==> src/rtl/spi_slave_xfer.sv <==
`default_nettype none
// ============================================================================
// Module   : spi_slave_xfer
// Brief    : SPI responder, modes 0-3, MSB first, with a one-byte TX buffer.
// Revision : 1.0 - initial release
// ============================================================================
module spi_slave_xfer #(
    parameter int SYNC_STAGES = 2
) (
    input  logic       clk,
    input  logic       rst,
    input  logic       sck,
    input  logic       ss_n,
    input  logic       mosi,
    output logic       miso,
    output logic       miso_oe,
    input  logic       cpol,
    input  logic       cpha,
    input  logic [7:0] tx_data,
    input  logic       tx_load,
    output logic       tx_ready,
    output logic [7:0] rx_data,
    output logic       rx_valid,
    output logic       tx_underrun,
    input  logic       err_clr,
    output logic       busy
);

    localparam logic c_IDLE   = 1'b0;
    localparam logic c_ACTIVE = 1'b1;

    logic [SYNC_STAGES-1:0] r_sck_sync;
    logic [SYNC_STAGES-1:0] r_ss_sync;
    logic [SYNC_STAGES-1:0] r_mosi_sync;
    logic                   r_sck_d;
    logic                   r_ss_d;

    // ss_n chain resets low so a select held across reset never looks like a new falling edge.
    always_ff @(posedge clk) begin
        if (rst) begin
            r_sck_sync  <= '0;
            r_ss_sync   <= '0;
            r_mosi_sync <= '0;
            r_sck_d     <= 1'b0;
            r_ss_d      <= 1'b0;
        end else begin
            r_sck_sync  <= {r_sck_sync[SYNC_STAGES-2:0], sck};
            r_ss_sync   <= {r_ss_sync[SYNC_STAGES-2:0], ss_n};
            r_mosi_sync <= {r_mosi_sync[SYNC_STAGES-2:0], mosi};
            r_sck_d     <= r_sck_sync[SYNC_STAGES-1];
            r_ss_d      <= r_ss_sync[SYNC_STAGES-1];
        end
    end

    logic w_sck_s, w_ss_s, w_mosi_s;
    logic w_sck_rise, w_sck_fall, w_ss_fall, w_ss_rise;
    logic w_lead, w_trail, w_sample, w_shift;

    logic       r_state;
    logic       r_cpol;
    logic       r_cpha;
    logic [2:0] r_bit_cnt;
    logic [7:0] r_rx_shift;
    logic [7:0] r_tx_shift;
    logic       r_skip;
    logic [7:0] r_tx_buf;
    logic       r_tx_ready;
    logic [7:0] r_rx_data;
    logic       r_rx_valid;
    logic       r_underrun;
    logic       r_miso;

    assign w_sck_s    = r_sck_sync[SYNC_STAGES-1];
    assign w_ss_s     = r_ss_sync[SYNC_STAGES-1];
    assign w_mosi_s   = r_mosi_sync[SYNC_STAGES-1];
    assign w_sck_rise = w_sck_s & ~r_sck_d;
    assign w_sck_fall = ~w_sck_s & r_sck_d;
    assign w_ss_fall  = ~w_ss_s & r_ss_d;
    assign w_ss_rise  = w_ss_s & ~r_ss_d;
    assign w_lead     = r_cpol ? w_sck_fall : w_sck_rise;
    assign w_trail    = r_cpol ? w_sck_rise : w_sck_fall;
    assign w_sample   = r_cpha ? w_trail : w_lead;
    assign w_shift    = r_cpha ? w_lead : w_trail;

    logic       w_start, w_run, w_reload;
    logic [7:0] w_reload_byte;

    // r_skip marks the cpha=1 byte preloaded at select, so its first shift edge only holds.
    assign w_start       = (r_state == c_IDLE) && w_ss_fall;
    assign w_run         = (r_state == c_ACTIVE) && !w_ss_rise;
    assign w_reload      = w_start || (w_run && w_shift && (r_bit_cnt == 3'd0) && !r_skip);
    assign w_reload_byte = r_tx_ready ? 8'hFF : r_tx_buf;

    always_ff @(posedge clk) begin
        if (rst) begin
            r_state    <= c_IDLE;
            r_cpol     <= 1'b0;
            r_cpha     <= 1'b0;
            r_bit_cnt  <= 3'd0;
            r_rx_shift <= 8'h00;
            r_tx_shift <= 8'hFF;
            r_skip     <= 1'b0;
            r_tx_buf   <= 8'h00;
            r_tx_ready <= 1'b1;
            r_rx_data  <= 8'h00;
            r_rx_valid <= 1'b0;
            r_underrun <= 1'b0;
            r_miso     <= 1'b1;
        end else begin
            r_rx_valid <= 1'b0;
            r_miso     <= (r_state == c_ACTIVE) ? r_tx_shift[7] : 1'b1;

            if (tx_load && r_tx_ready) begin
                r_tx_buf   <= tx_data;
                r_tx_ready <= 1'b0;
            end else if (w_reload) begin
                r_tx_ready <= 1'b1;
            end

            if (w_reload && r_tx_ready)
                r_underrun <= 1'b1;
            else if (err_clr)
                r_underrun <= 1'b0;

            case (r_state)
                c_IDLE: begin
                    if (w_ss_fall) begin
                        r_state    <= c_ACTIVE;
                        r_cpol     <= cpol;
                        r_cpha     <= cpha;
                        r_bit_cnt  <= 3'd0;
                        r_rx_shift <= 8'h00;
                        r_skip     <= cpha;
                        r_tx_shift <= w_reload_byte;
                    end
                end
                default: begin
                    if (w_ss_rise) begin
                        r_state    <= c_IDLE;
                        r_bit_cnt  <= 3'd0;
                        r_rx_shift <= 8'h00;
                        r_skip     <= 1'b0;
                        r_tx_shift <= 8'hFF;
                    end else begin
                        if (w_sample) begin
                            r_rx_shift <= {r_rx_shift[6:0], w_mosi_s};
                            r_bit_cnt  <= r_bit_cnt + 3'd1;
                            if (r_bit_cnt == 3'd7) begin
                                r_rx_data  <= {r_rx_shift[6:0], w_mosi_s};
                                r_rx_valid <= 1'b1;
                            end
                        end
                        if (w_shift) begin
                            if (r_bit_cnt == 3'd0) begin
                                if (r_skip)
                                    r_skip <= 1'b0;
                                else
                                    r_tx_shift <= w_reload_byte;
                            end else begin
                                r_tx_shift <= {r_tx_shift[6:0], 1'b1};
                            end
                        end
                    end
                end
            endcase
        end
    end

    assign busy        = (r_state == c_ACTIVE);
    assign miso_oe     = busy;
    assign miso        = r_miso;
    assign tx_ready    = r_tx_ready;
    assign rx_data     = r_rx_data;
    assign rx_valid    = r_rx_valid;
    assign tx_underrun = r_underrun;

endmodule
`default_nettype wire

==> config.mk <==
export PLATFORM = asap7
export DESIGN_NAME = spi_slave_xfer
export DESIGN_NICKNAME = d
export VERILOG_FILES = /design/src/rtl/spi_slave_xfer.sv
export SDC_FILE = /design/constraint.sdc
export NUM_CORES = 1
export LEC_CHECK = 0
export BUFFER_PORTS_ARGS = -buffer_cell BUFx2_ASAP7_75t_R
export CAP_MARGIN = 20
export CORE_MARGIN = 1
export CORE_UTILIZATION = 35
export CORNER = BC
export DETAILED_ROUTE_END_ITERATION = 8
export SLEW_MARGIN = 20
export SYNTH_ARGS = -nofsm -noshare
export SYNTH_HDL_FRONTEND = slang
export SYNTH_SLANG_ARGS = --single-unit
==> constraint.sdc <==
# times in ps, capacitances in fF
create_clock -name clk -period 200 [get_ports clk]
set_input_delay 20 -clock clk [delete_from_list [all_inputs] [get_ports clk]]
set_output_delay 20 -clock clk [all_outputs]
set_load 5 [all_outputs]
==> results.txt, run 1 <==
Critical Path Source Type - flip-flop
Share of the synthesized area in the top cell type - 42.6%
Remaining routing DRC violations - 0
FILL cells - 491
Clock tree from TritonCTS - built
Reg-to-reg critical path startpoint - r_cpol$_SDFFE_PP0P_
Capture point of the worst reg-to-reg path - r_tx_shift[2]$_SDFFE_PP1P_
Simple-gate share of the synthesized area - 22.8%
Worst hold slack across all endpoints - 2.91 ps
Cells taking the most area after synthesis - DFFHQNx1_ASAP7_75t_R (43%), OA211x2_ASAP7_75t_R (9.2%), NAND2x1_ASAP7_75t_R (5.4%), OA21x2_ASAP7_75t_R (4.5%), AOI221x1_ASAP7_75t_R (4.2%)
Flip-flop and latch count after synthesis - 50
Yosys synthesis warning count - 1
Final min period - 194 ps
Post-CTS setup-driven buffer insertion count - 0
Final clock period utilization by the worst path - 96.8%
TritonCTS Sinks - 50
Number of nets in the final layout - 323
Sequential cell area in the final layout - 14.6 µm²
Count of standard-cell rows - 36
Worst setup path endpoint - r_tx_shift[2]$_SDFFE_PP1P_
Core area - 95.5 µm²
Global-route wire length before repair - 1010 µm
Post-synthesis cell count - 256
Area occupied by multi-input gates - 16.8 µm²
Final Non-Filler Cells - 379
Crit-path cells - XOR2x2, AND3x1, NOR3x1, NOR2x2, OA21x2
Die Ht - 11.9 µm
Post-Route WL - 602 µm
Count of input and output buffers - 30
Antenna cells - 0
Half-perimeter wire length after placement - 420 µm
Clock root buffer - BUFx2_ASAP7_75t_R
Share of post-route cells with drive strength above 1 - 41.4%
Delay of the slowest critical-path stage - 51 ps
Vias after detailed routing - 2386
F_max - 5170 MHz
DIE WIDTH - 11.9 µm
CP Max Fanout - 10
Critical path class - flip-flop to flip-flop
Synthesized Nets - 273
Global route overflow - 0
Netlist Area Pre-Place - 34.2 µm²
Cells after DPL - 353
Starting DRT DRC Count - 41
Setup repair after global routing missed its margin - no
Routed wire per std cell - 1.59 µm
Die area - 141 µm²
Slew Limit Headroom - 66.6%
Syn Area/Cell - 0.134 µm²
Ports - 31
Number of unique standard cell types used by synthesis - 29
Clk buf depth - 2
Adder-Cell Fraction of Synth Area - 0%
Count of final max-slew check failures - 0
Required time of the critical path - 235 ps
Worst IR drop on VDD - 4.76 mV
PD cells - 18300 nW/µm²
Number of hold-slack violations in the final timing report - 0
Synthesized-area fraction occupied by xor and xnor cells - 0.937%
Tightest Pin Transition - 107 ps
Crit path capture type - flip-flop
Cell taking the most area after synthesis - DFFHQNx1_ASAP7_75t_R
Synthesized-area fraction occupied by ao, oa, aoi and oai cells - 25.2%
Leak - 25.2 nW
Run status - finished clean
Clk slew on worst S/H paths - 38 ps
Routability cong. - 0.516
Drt via density - 6.30
Setup clock skew after layout - 5.52 ps
Tightest Hold Check Type - primary input to flip-flop
Vias in the first global route - 2306
Slowest cell on the critical path - DFFHQNx1_ASAP7_75t_R
Sequential area share after synthesis - 42.6%
Combinational family with the most area after synthesis - compound AO/OA/AOI/OAI gates
Insertion delay of the later-clocked pin in the worst-skew pair - 45 ps
Largest net degree at the start of global routing - 24
# Max-Cap Violations - 0
Count of TritonRoute iterations in the first routing pass - 3
Reg2reg path depth - 5
Final Setup Violations - 0
Htree depth - 2
Setup Total Neg Slack - 0 ps
Number of buffers created by CTS - 5
Worst reg2reg setup slack - 6 ps
Starting Density - 35.9%
Number of nets still failing antenna checks after routing - 0
Area added between synthesis and finish - 18.9%
WP data arrival - 229 ps
First element of the critical path - r_cpol$_SDFFE_PP0P_
Global router's overall resource usage - 5.55%
[synth_stat cells, drive strengths merged]
master and count:
AOI21 1, AO21 8, AOI211 3, AND4 2
NOR3 1, AND2 7, DFFHQN 50, XNOR2 1
AOI221 7, NAND2 21, OR3 13, AND3 13
AND5 2, BUF 18, OA211 27, OA21 15
AO221 1, AO32 9, OR4 7, OR2 1
INV 31, NOR2 17, XOR2 1
[cell usage in the layout, fill, tap and decap left out, types with 2 or more instances in the layout]
| master | Yosys | routed |
|---|---|---|
| AND2x2_ASAP7_75t_R | 7 | 7 |
| AND3x1_ASAP7_75t_R | 12 | 12 |
| AND5x1_ASAP7_75t_R | 2 | 2 |
| AO21x1_ASAP7_75t_R | 8 | 7 |
| AO32x1_ASAP7_75t_R | 9 | 9 |
| AOI211x1_ASAP7_75t_R | 3 | 3 |
| AOI221x1_ASAP7_75t_R | 7 | 7 |
| BUFx2_ASAP7_75t_R | 14 | 53 |
| BUFx3_ASAP7_75t_R | 1 | 12 |
| DFFHQNx1_ASAP7_75t_R | 50 | 50 |
| INVx1_ASAP7_75t_R | 31 | 31 |
| NAND2x1_ASAP7_75t_R | 21 | 21 |
| NOR2x1_ASAP7_75t_R | 15 | 15 |
| NOR2x2_ASAP7_75t_R | 2 | 2 |
| OA211x2_ASAP7_75t_R | 27 | 27 |
| OA21x2_ASAP7_75t_R | 15 | 15 |
| OR3x1_ASAP7_75t_R | 12 | 12 |
| OR4x1_ASAP7_75t_R | 7 | 7 |
[metrics by stage]
step	instance area (µm²)	worst slack (ps)	util [%]	total power, mW
3_3_place_gp	38.2	4.78	40.0	0.501
3_5_place_dp	38.2	2.40	40.0	0.502
6_report	40.7	6.44	42.6	0.746
5_1_grt	40.7	1.11	42.6	0.766
4_1_cts	40.7	1.61	42.6	0.750
2_1_floorplan	34.2	3.15	-	0.486
[worst max-delay path: cells and delay by family (launching register included)]
kind	cells	cell delay, ps
XOR/XNOR	1	30
flip-flops	1	51
AO/OA/AOI/OAI	1	21
AND/OR/NAND/NOR	3	79
[flip-flops by register name, indices dropped and copies added (netlist names)]
name and cells:
r_ss_d 1, r_tx_buf 8, r_ss_sync 2, r_skip 1
r_mosi_sync 2, busy 1, tx_ready 1, r_rx_shift 7
miso 1, tx_underrun 1, rx_data 8, r_tx_shift 8
r_cpha 1, r_bit_cnt 3, r_sck_sync 2, r_cpol 1
rx_valid 1, r_sck_d 1
[logic make-up (layout without fill, tap and decap cells)]
group / after synthesis / in the layout
and+or+nand+nor: 84 / 84
AOI/OAI and AO/OA: 71 / 71
DFF: 50 / 50
buffers and inverters: 49 / 100
xor gates and xnor gates: 2 / 2
[per-layer routing]
metal	vias to the layer above	part of all wire, %	wire length [µm]	global-route usage [%]
M1	1004	-	-	-
M2	1296	43	260	12.0
M3	68	48	289	11.1
M4	18	5.6	34	2.14
M5	0	2.8	17	1.86
M6	0	0	0	0
M7	-	0	0	0
[where the power goes]
group / switching (mW) / leakage [nW] / internal [mW]
Clock: 0.140 / 0.839 / 0.111
Sequential: 0.00981 / 7.80 / 0.389
Combinational: 0.0470 / 16.6 / 0.0488
Total: 0.196 / 25.2 / 0.550
[how the worst min path moves through the flow]
stage | startpoint | endpoint | slack [ps] | cells past startpoint
floorplan | mosi | r_mosi_sync[0]$_SDFF_PP0_ | 22 | 1
global placement | r_sck_sync[0]$_SDFF_PP0_ | r_sck_sync[1]$_SDFF_PP0_ | 33 | 1
detailed placement | r_sck_sync[0]$_SDFF_PP0_ | r_sck_sync[1]$_SDFF_PP0_ | 33 | 1
CTS | err_clr | tx_underrun$_SDFFE_PP0P_ | 2 | 4
global route | err_clr | tx_underrun$_SDFFE_PP0P_ | 1 | 4
finish | err_clr | tx_underrun$_SDFFE_PP0P_ | 3 | 4
[area by class of cell]
class,count,share of cell area (%)
Timing Repair Buffer,61,11.5
Inverter,31,3.33
Clock buffer,6,1.97
Clock inverter,2,1.04
Tap cell,72,5.15
Sequential cell,50,35.8
Multi-Input combinational cell,157,41.2
[timing repair]
action / in CTS / in global routing
gates resized for setup: 0 / 1
endpoints found under the setup margin: 0 / 6
endpoints found under the hold margin: 17 / 0
hold buffers: 18 / 0
(Power assumes the default switching activity.)
==> run 2, diff against run 1 <==
--- a/config.mk
+++ b/config.mk
@@ -8,8 +8,9 @@
 export BUFFER_PORTS_ARGS = -buffer_cell BUFx2_ASAP7_75t_R
 export CAP_MARGIN = 20
 export CORE_MARGIN = 1
-export CORE_UTILIZATION = 35
+export CORE_UTILIZATION = 30
 export CORNER = BC
+export CTS_BUF_LIST = BUFx8_ASAP7_75t_R
 export DETAILED_ROUTE_END_ITERATION = 8
 export SLEW_MARGIN = 20
 export SYNTH_ARGS = -nofsm -noshare
==> run 2 against run 1 <==
Combinational power down 5.1%. Sequential share of layout area up 0.64 points. Register-to-register slack better by 5 ps. Total power up 0.66%. Via count down 0.80%. First-iteration DRC count up 27%. Wire length down 0.66%. Worst setup slack better by 4.8 ps. Non-clock buffer count down 12. Final cell count down 1.6%. Count of clock-buffer cells in the layout down 1. Final area down 1.8%. Largest power group unchanged.
==> results.txt, run 2 (synthesis gave the netlist of run 1 again) <==
Final min period - 189 ps
Die area - 161 µm²
Final Setup Violations - 0
Cells after DPL - 361
Remaining routing DRC violations - 0
Count of TritonRoute iterations in the first routing pass - 2
Global route overflow - 0
F_max - 5300 MHz
Slew Limit Headroom - 73.4%
DIE WIDTH - 12.7 µm
Worst setup slack after placement - 3.60 ps
Global-route wire length before repair - 988 µm
Slowest cell on the critical path - AOI211x1_ASAP7_75t_R
Leak - 24.9 nW
Clock tree from TritonCTS - built
Run status - finished clean
Area occupied by multi-input gates - 16.8 µm²
Setup repair after global routing missed its margin - no
Core area - 112 µm²
Delay of the slowest critical-path stage - 40 ps
Clk slew on worst S/H paths - 15 ps
Vias in the first global route - 2107
PD cells - 18800 nW/µm²
Routability cong. - 0.522
# Max-Cap Violations - 0
Area added between synthesis and finish - 16.9%
Leading cell type in the layout, fill and taps excluded - DFFHQNx1_ASAP7_75t_R
Antenna cells - 0
Half-perimeter wire length after placement - 432 µm
Final clock period utilization by the worst path - 94.4%
WP data arrival - 224 ps
Number of hold-slack violations in the final timing report - 0
Number of buffers created by CTS - 5
Final Non-Filler Cells - 373
Crit-path cells - AND3x2, BUFx3, AOI211x1, AOI221x1, OR4x1, OA21x2
FILL cells - 515
Worst IR drop on VDD - 4.70 mV
Count of final max-slew check failures - 0
Global router's overall resource usage - 4.67%
Die Ht - 12.7 µm
Final Core Density - 35.7%
Vias after detailed routing - 2367
Tot Pwr - 0.751 mW
Highest-count cells in the layout ignoring fill and taps - DFFHQNx1_ASAP7_75t_R (50), BUFx2_ASAP7_75t_R (34), INVx1_ASAP7_75t_R (31), OA211x2_ASAP7_75t_R (27), NAND2x1_ASAP7_75t_R (21)
Htree depth - 2
Count of input and output buffers - 30
Tightest Hold Check Type - primary input to flip-flop
CP Max Fanout - 9
Number of nets in the final layout - 311
Clk buf depth - 2
Setup Total Neg Slack - 0 ps
Number of nets still failing antenna checks after routing - 0
Ports - 31
Setup clock skew after layout - 2.44 ps
Routed wire per std cell - 1.60 µm
Clock root buffer - BUFx8_ASAP7_75t_R
Critical Path Source Type - flip-flop
Largest net degree at the start of global routing - 26
Tightest Pin Transition - 85.0 ps
TritonCTS Sinks - 50
Required time of the critical path - 235 ps
Share of post-route cells with drive strength above 1 - 39.0%
Starting DRT DRC Count - 52
Count of standard-cell rows - 39
Sequential cell area in the final layout - 14.6 µm²
Starting Density - 30.6%
Drt via density - 6.35
Largest delay contributor family on the critical path - compound AO/OA/AOI/OAI gates
Critical path class - flip-flop to flip-flop
Final critical-path setup slack - 11.2 ps
Insertion delay of the later-clocked pin in the worst-skew pair - 38 ps
Post-Route WL - 598 µm
Crit path capture type - flip-flop
Sum of buffers and inverters on the critical path - 1
-- run 2: power by group --
group          total (mW)  switching (mW)  internal, mW
Clock               0.259           0.136         0.123
Sequential          0.401          0.0105         0.391
Combinational      0.0909          0.0451        0.0458
-- run 2: layout make-up --
type                            count  area share, %
Multi-Input combinational cell    157           41.9
Sequential cell                    50           36.4
Timing Repair Buffer               49           9.76
Tap cell                           78           5.68
Inverter                           31           3.39
Clock buffer                        5           2.19
Clock inverter                      3          0.619
-- run 2: routing by layer --
| layer | GRT usage [%] | vias up | wire length, µm |
|---|---|---|---|
| M1 | - | 980 | - |
| M3 | 7.82 | 107 | 259 |
| M5 | 2.00 | 0 | 22 |
| M7 | 0 | - | 0 |
| M2 | 11.5 | 1260 | 265 |
| M4 | 1.79 | 20 | 51 |
| M6 | 0 | 0 | 0 |
-- run 2: path summary, 6_finish.rpt --
kind	startpoint	end	slack (ps)	cells after the start
min reg2reg	r_ss_sync[0]$_SDFF_PP0_	r_ss_sync[1]$_SDFF_PP0_	33	1
max reg2reg	r_bit_cnt[0]$_SDFFE_PP0P_	r_tx_shift[7]$_SDFFE_PP1P_	11	6
min	tx_data[6]	r_tx_buf[6]$_SDFFE_PP0P_	1	2
max	r_bit_cnt[0]$_SDFFE_PP0P_	r_tx_shift[7]$_SDFFE_PP1P_	11	6
-- run 2: through the flow --
stage | instance area [µm²] | hold WS, ps
floorplan | 34.2 | 22.2
detailed placement | 38.6 | 33.4
CTS | 40.0 | 0.614
global route | 40.0 | 0.0496
finish | 40.0 | 1.08
global placement | 38.6 | 33.0
-- run 2: repair_timing --
action	in CTS	in global routing
hold buffers	4	0
endpoints found under the hold margin	4	0
endpoints found under the setup margin	0	3
setup buffers	0	0
gates resized for setup	0	1
==> run 3, diff against run 2 <==
--- a/config.mk
+++ b/config.mk
@@ -12,7 +12,7 @@
 export CORNER = BC
 export CTS_BUF_LIST = BUFx8_ASAP7_75t_R
 export DETAILED_ROUTE_END_ITERATION = 8
-export SLEW_MARGIN = 20
+export SLEW_MARGIN = 10
 export SYNTH_ARGS = -nofsm -noshare
 export SYNTH_HDL_FRONTEND = slang
 export SYNTH_SLANG_ARGS = --single-unit
==> constraint.sdc (replaced) <==
# times in ps, capacitances in fF
create_clock -name clk -period 160 [get_ports clk]
set_input_delay 16 -clock clk [delete_from_list [all_inputs] [get_ports clk]]
set_output_delay 16 -clock clk [all_outputs]
set_load 5 [all_outputs]
==> run 3 against run 2 <==
The flow now finishes with violations (negative setup slack). Clock power grew 24%. Global-route usage grew 0.26 points. Sequential share of layout area shrank 3.2 points. Count of clock-buffer cells in the layout is the same. Via count up 5.9%. Worst setup slack got worse by 31 ps. Register-to-register slack lost 31 ps. Largest cell class unchanged.
==> results.txt, run 3 (synthesis gave the netlist of run 1 again) <==
CP Max Fanout - 6
Htree depth - 2
Number of nets still failing antenna checks after routing - 0
Final clock period utilization by the worst path - 112%
Net switching share of the total power - 25.4%
# Max-Cap Violations - 0
Die Ht - 12.7 µm
Net switching power - 0.244 mW
Tot Pwr - 0.959 mW
F_max - 5560 MHz
Count of TritonRoute iterations in the first routing pass - 3
Drt via density - 6.11
Share of power burned in combinational logic - 14.2%
TritonCTS Sinks - 50
Number of buffers created by CTS - 5
Summed area of non-filler cells in the final layout - 43.9 µm²
FILL cells - 545
Final Core Density - 39.2%
Sequential cell area in the final layout - 14.6 µm²
Core area - 112 µm²
Slowest cell on the critical path - DFFHQNx1_ASAP7_75t_R
Dominant cell type by count on the critical path - OR3x1_ASAP7_75t_R
Critical hold path startpoint - err_clr
Slew Limit Headroom - 78.5%
Number of hold-slack violations in the final timing report - 0
Final Setup Violations - 28
Ports - 31
Critical Path Source Type - flip-flop
Worst reg2reg setup slack - -20 ps
Number of nets in the final layout - 348
Worst Hold Endpoint - tx_underrun$_SDFFE_PP0P_
Global router's overall resource usage - 4.93%
Setup clock skew after layout - 2.28 ps
Highest-count cells in the layout ignoring fill and taps - DFFHQNx1_ASAP7_75t_R (49), BUFx2_ASAP7_75t_R (47), INVx1_ASAP7_75t_R (29), BUFx3_ASAP7_75t_R (29), OA211x2_ASAP7_75t_R (27)
Leak - 29.8 nW
Final critical-path setup slack - -19.8 ps
Tightest Hold Check Type - primary input to flip-flop
Die area - 161 µm²
Violated checks - negative setup slack
Global route overflow - 0
Half-perimeter wire length after placement - 439 µm
Leading cell type in the layout, fill and taps excluded - DFFHQNx1_ASAP7_75t_R
Area occupied by multi-input gates - 17.2 µm²
Routability cong. - 0.508
Reg-to-reg critical path startpoint - r_cpha$_SDFFE_PP0P_
Delay of the slowest critical-path stage - 45 ps
WP data arrival - 216 ps
Area added between synthesis and finish - 28.1%
Capture point of the worst reg-to-reg path - rx_data[1]$_SDFFE_PP0P_
DIE WIDTH - 12.7 µm
Clk buf depth - 2
Run status - complete, but fails checks
Clk slew on worst S/H paths - 15 ps
Largest delay contributor family on the critical path - compound AO/OA/AOI/OAI gates
Placed instance area - 40.1 µm²
Worst IR drop on VDD - 6.22 mV
Cell-internal power - 0.715 mW
Sum of buffers and inverters on the critical path - 1
Remaining routing DRC violations - 0
Count of standard-cell rows - 39
Starting Density - 30.6%
Clock tree from TritonCTS - built
Antenna cells - 0
Vias in the first global route - 2349
Count of final max-slew check failures - 0
Count of input and output buffers - 30
Total length of routed M4 wires - 42 µm
Setup repair after global routing missed its margin - yes
Crit path capture type - flip-flop
Routed wire per std cell - 1.54 µm
Vias after detailed routing - 2506
Clock network fraction of total power - 33.6%
PD cells - 21900 nW/µm²
Tightest Pin Transition - 68.7 ps
Post-Route WL - 630 µm
Share of post-route cells with drive strength above 1 - 47.9%
Final min period - 180 ps
M3 Wirelength - 304 µm
Global-route wire length before repair - 1060 µm
Largest net degree at the start of global routing - 26
Required time of the critical path - 196 ps
Clock root buffer - BUFx8_ASAP7_75t_R
Insertion delay of the later-clocked pin in the worst-skew pair - 38 ps
Relative contribution of sequential cells to total power - 52.2%
Critical path class - flip-flop to flip-flop
Starting DRT DRC Count - 47
Reg2reg path depth - 6
Crit-path cells - XNOR2x2, OR3x1, AO21x2, BUFx6f, OR3x1, OA211x2
M2 wire length - 266 µm
Worst hold slack across all endpoints - 7.67 ps
Worst Hold Depth - 4
[run 3: cell count changes in the layout (fill, tap and decap cells not counted), sizes merged]
cell,change
BUF,+36
NOR2,+1
[run 3: worst reg2reg max path, stage delays in order (launching register included)]
cell	delay, ps
DFFHQNx1_ASAP7_75t_R	45
XNOR2x2_ASAP7_75t_R	29
OR3x1_ASAP7_75t_R	23
AO21x2_ASAP7_75t_R	22
BUFx6f_ASAP7_75t_R	15
OR3x1_ASAP7_75t_R	20
OA211x2_ASAP7_75t_R	25
[run 3: repair_timing]
action | 4_1_cts | 5_1_grt
hold buffers | 16 | 1
endpoints found under the hold margin | 14 | 1
pin swaps | 17 | 10
setup buffers | 5 | 2
gates cloned | 0 | 2
gates resized for setup | 8 | 4
setup endpoints to repair | 28 | 29
[run 3: how the worst max path moves through the flow]
stage	start	endpoint	slack, ps	cells past startpoint
global placement	r_cpha$_SDFFE_PP0P_	rx_data[5]$_SDFFE_PP0P_	-22	6
detailed placement	r_cpol$_SDFFE_PP0P_	rx_data[1]$_SDFFE_PP0P_	-23	6
global route	r_cpha$_SDFFE_PP0P_	rx_data[4]$_SDFFE_PP0P_	-24	6
floorplan	r_bit_cnt[1]$_SDFFE_PP0P_	r_tx_shift[1]$_SDFFE_PP1P_	-29	7
finish	r_cpha$_SDFFE_PP0P_	rx_data[1]$_SDFFE_PP0P_	-20	6
CTS	r_cpha$_SDFFE_PP0P_	rx_data[4]$_SDFFE_PP0P_	-19	6
[run 3: metal layers]
| metal | part of all wire, % | vias to the layer above | GRT usage (%) |
|---|---|---|---|
| M1 | - | 1055 | - |
| M2 | 42 | 1346 | 11.4 |
| M3 | 48 | 86 | 9.38 |
| M4 | 6.7 | 19 | 1.62 |
| M5 | 2.7 | 0 | 1.80 |
| M6 | 0 | 0 | 0 |
| M7 | 0 | - | 0 |
[run 3: layout make-up]
| type | count | share of cell area, % |
|---|---|---|
| multi-input cells | 158 | 39.3 |
| flip-flops and latches | 50 | 33.3 |
| repair buffers | 85 | 16.6 |
| well taps | 78 | 5.18 |
| inverters | 31 | 3.16 |
| clock buffers | 5 | 1.99 |
| clock inverters | 3 | 0.565 |
[run 3: stage by stage]
step	std cells	worst slack, ps	TNS (ps)
3_5_place_dp	376	-22.9	-520
6_report	410	-19.8	-424
2_1_floorplan	256	-29.0	-535
3_3_place_gp	376	-21.6	-489
5_1_grt	410	-23.6	-531
4_1_cts	405	-18.8	-414
[run 3: power groups by stage]
stage	registers, mW	clock network [mW]	logic, mW
after floorplan	0.517	0	0.0922
after global placement	0.516	0	0.120
after detailed placement	0.516	0	0.121
after CTS	0.501	0.326	0.134
after global routing	0.501	0.340	0.143
final	0.500	0.322	0.136
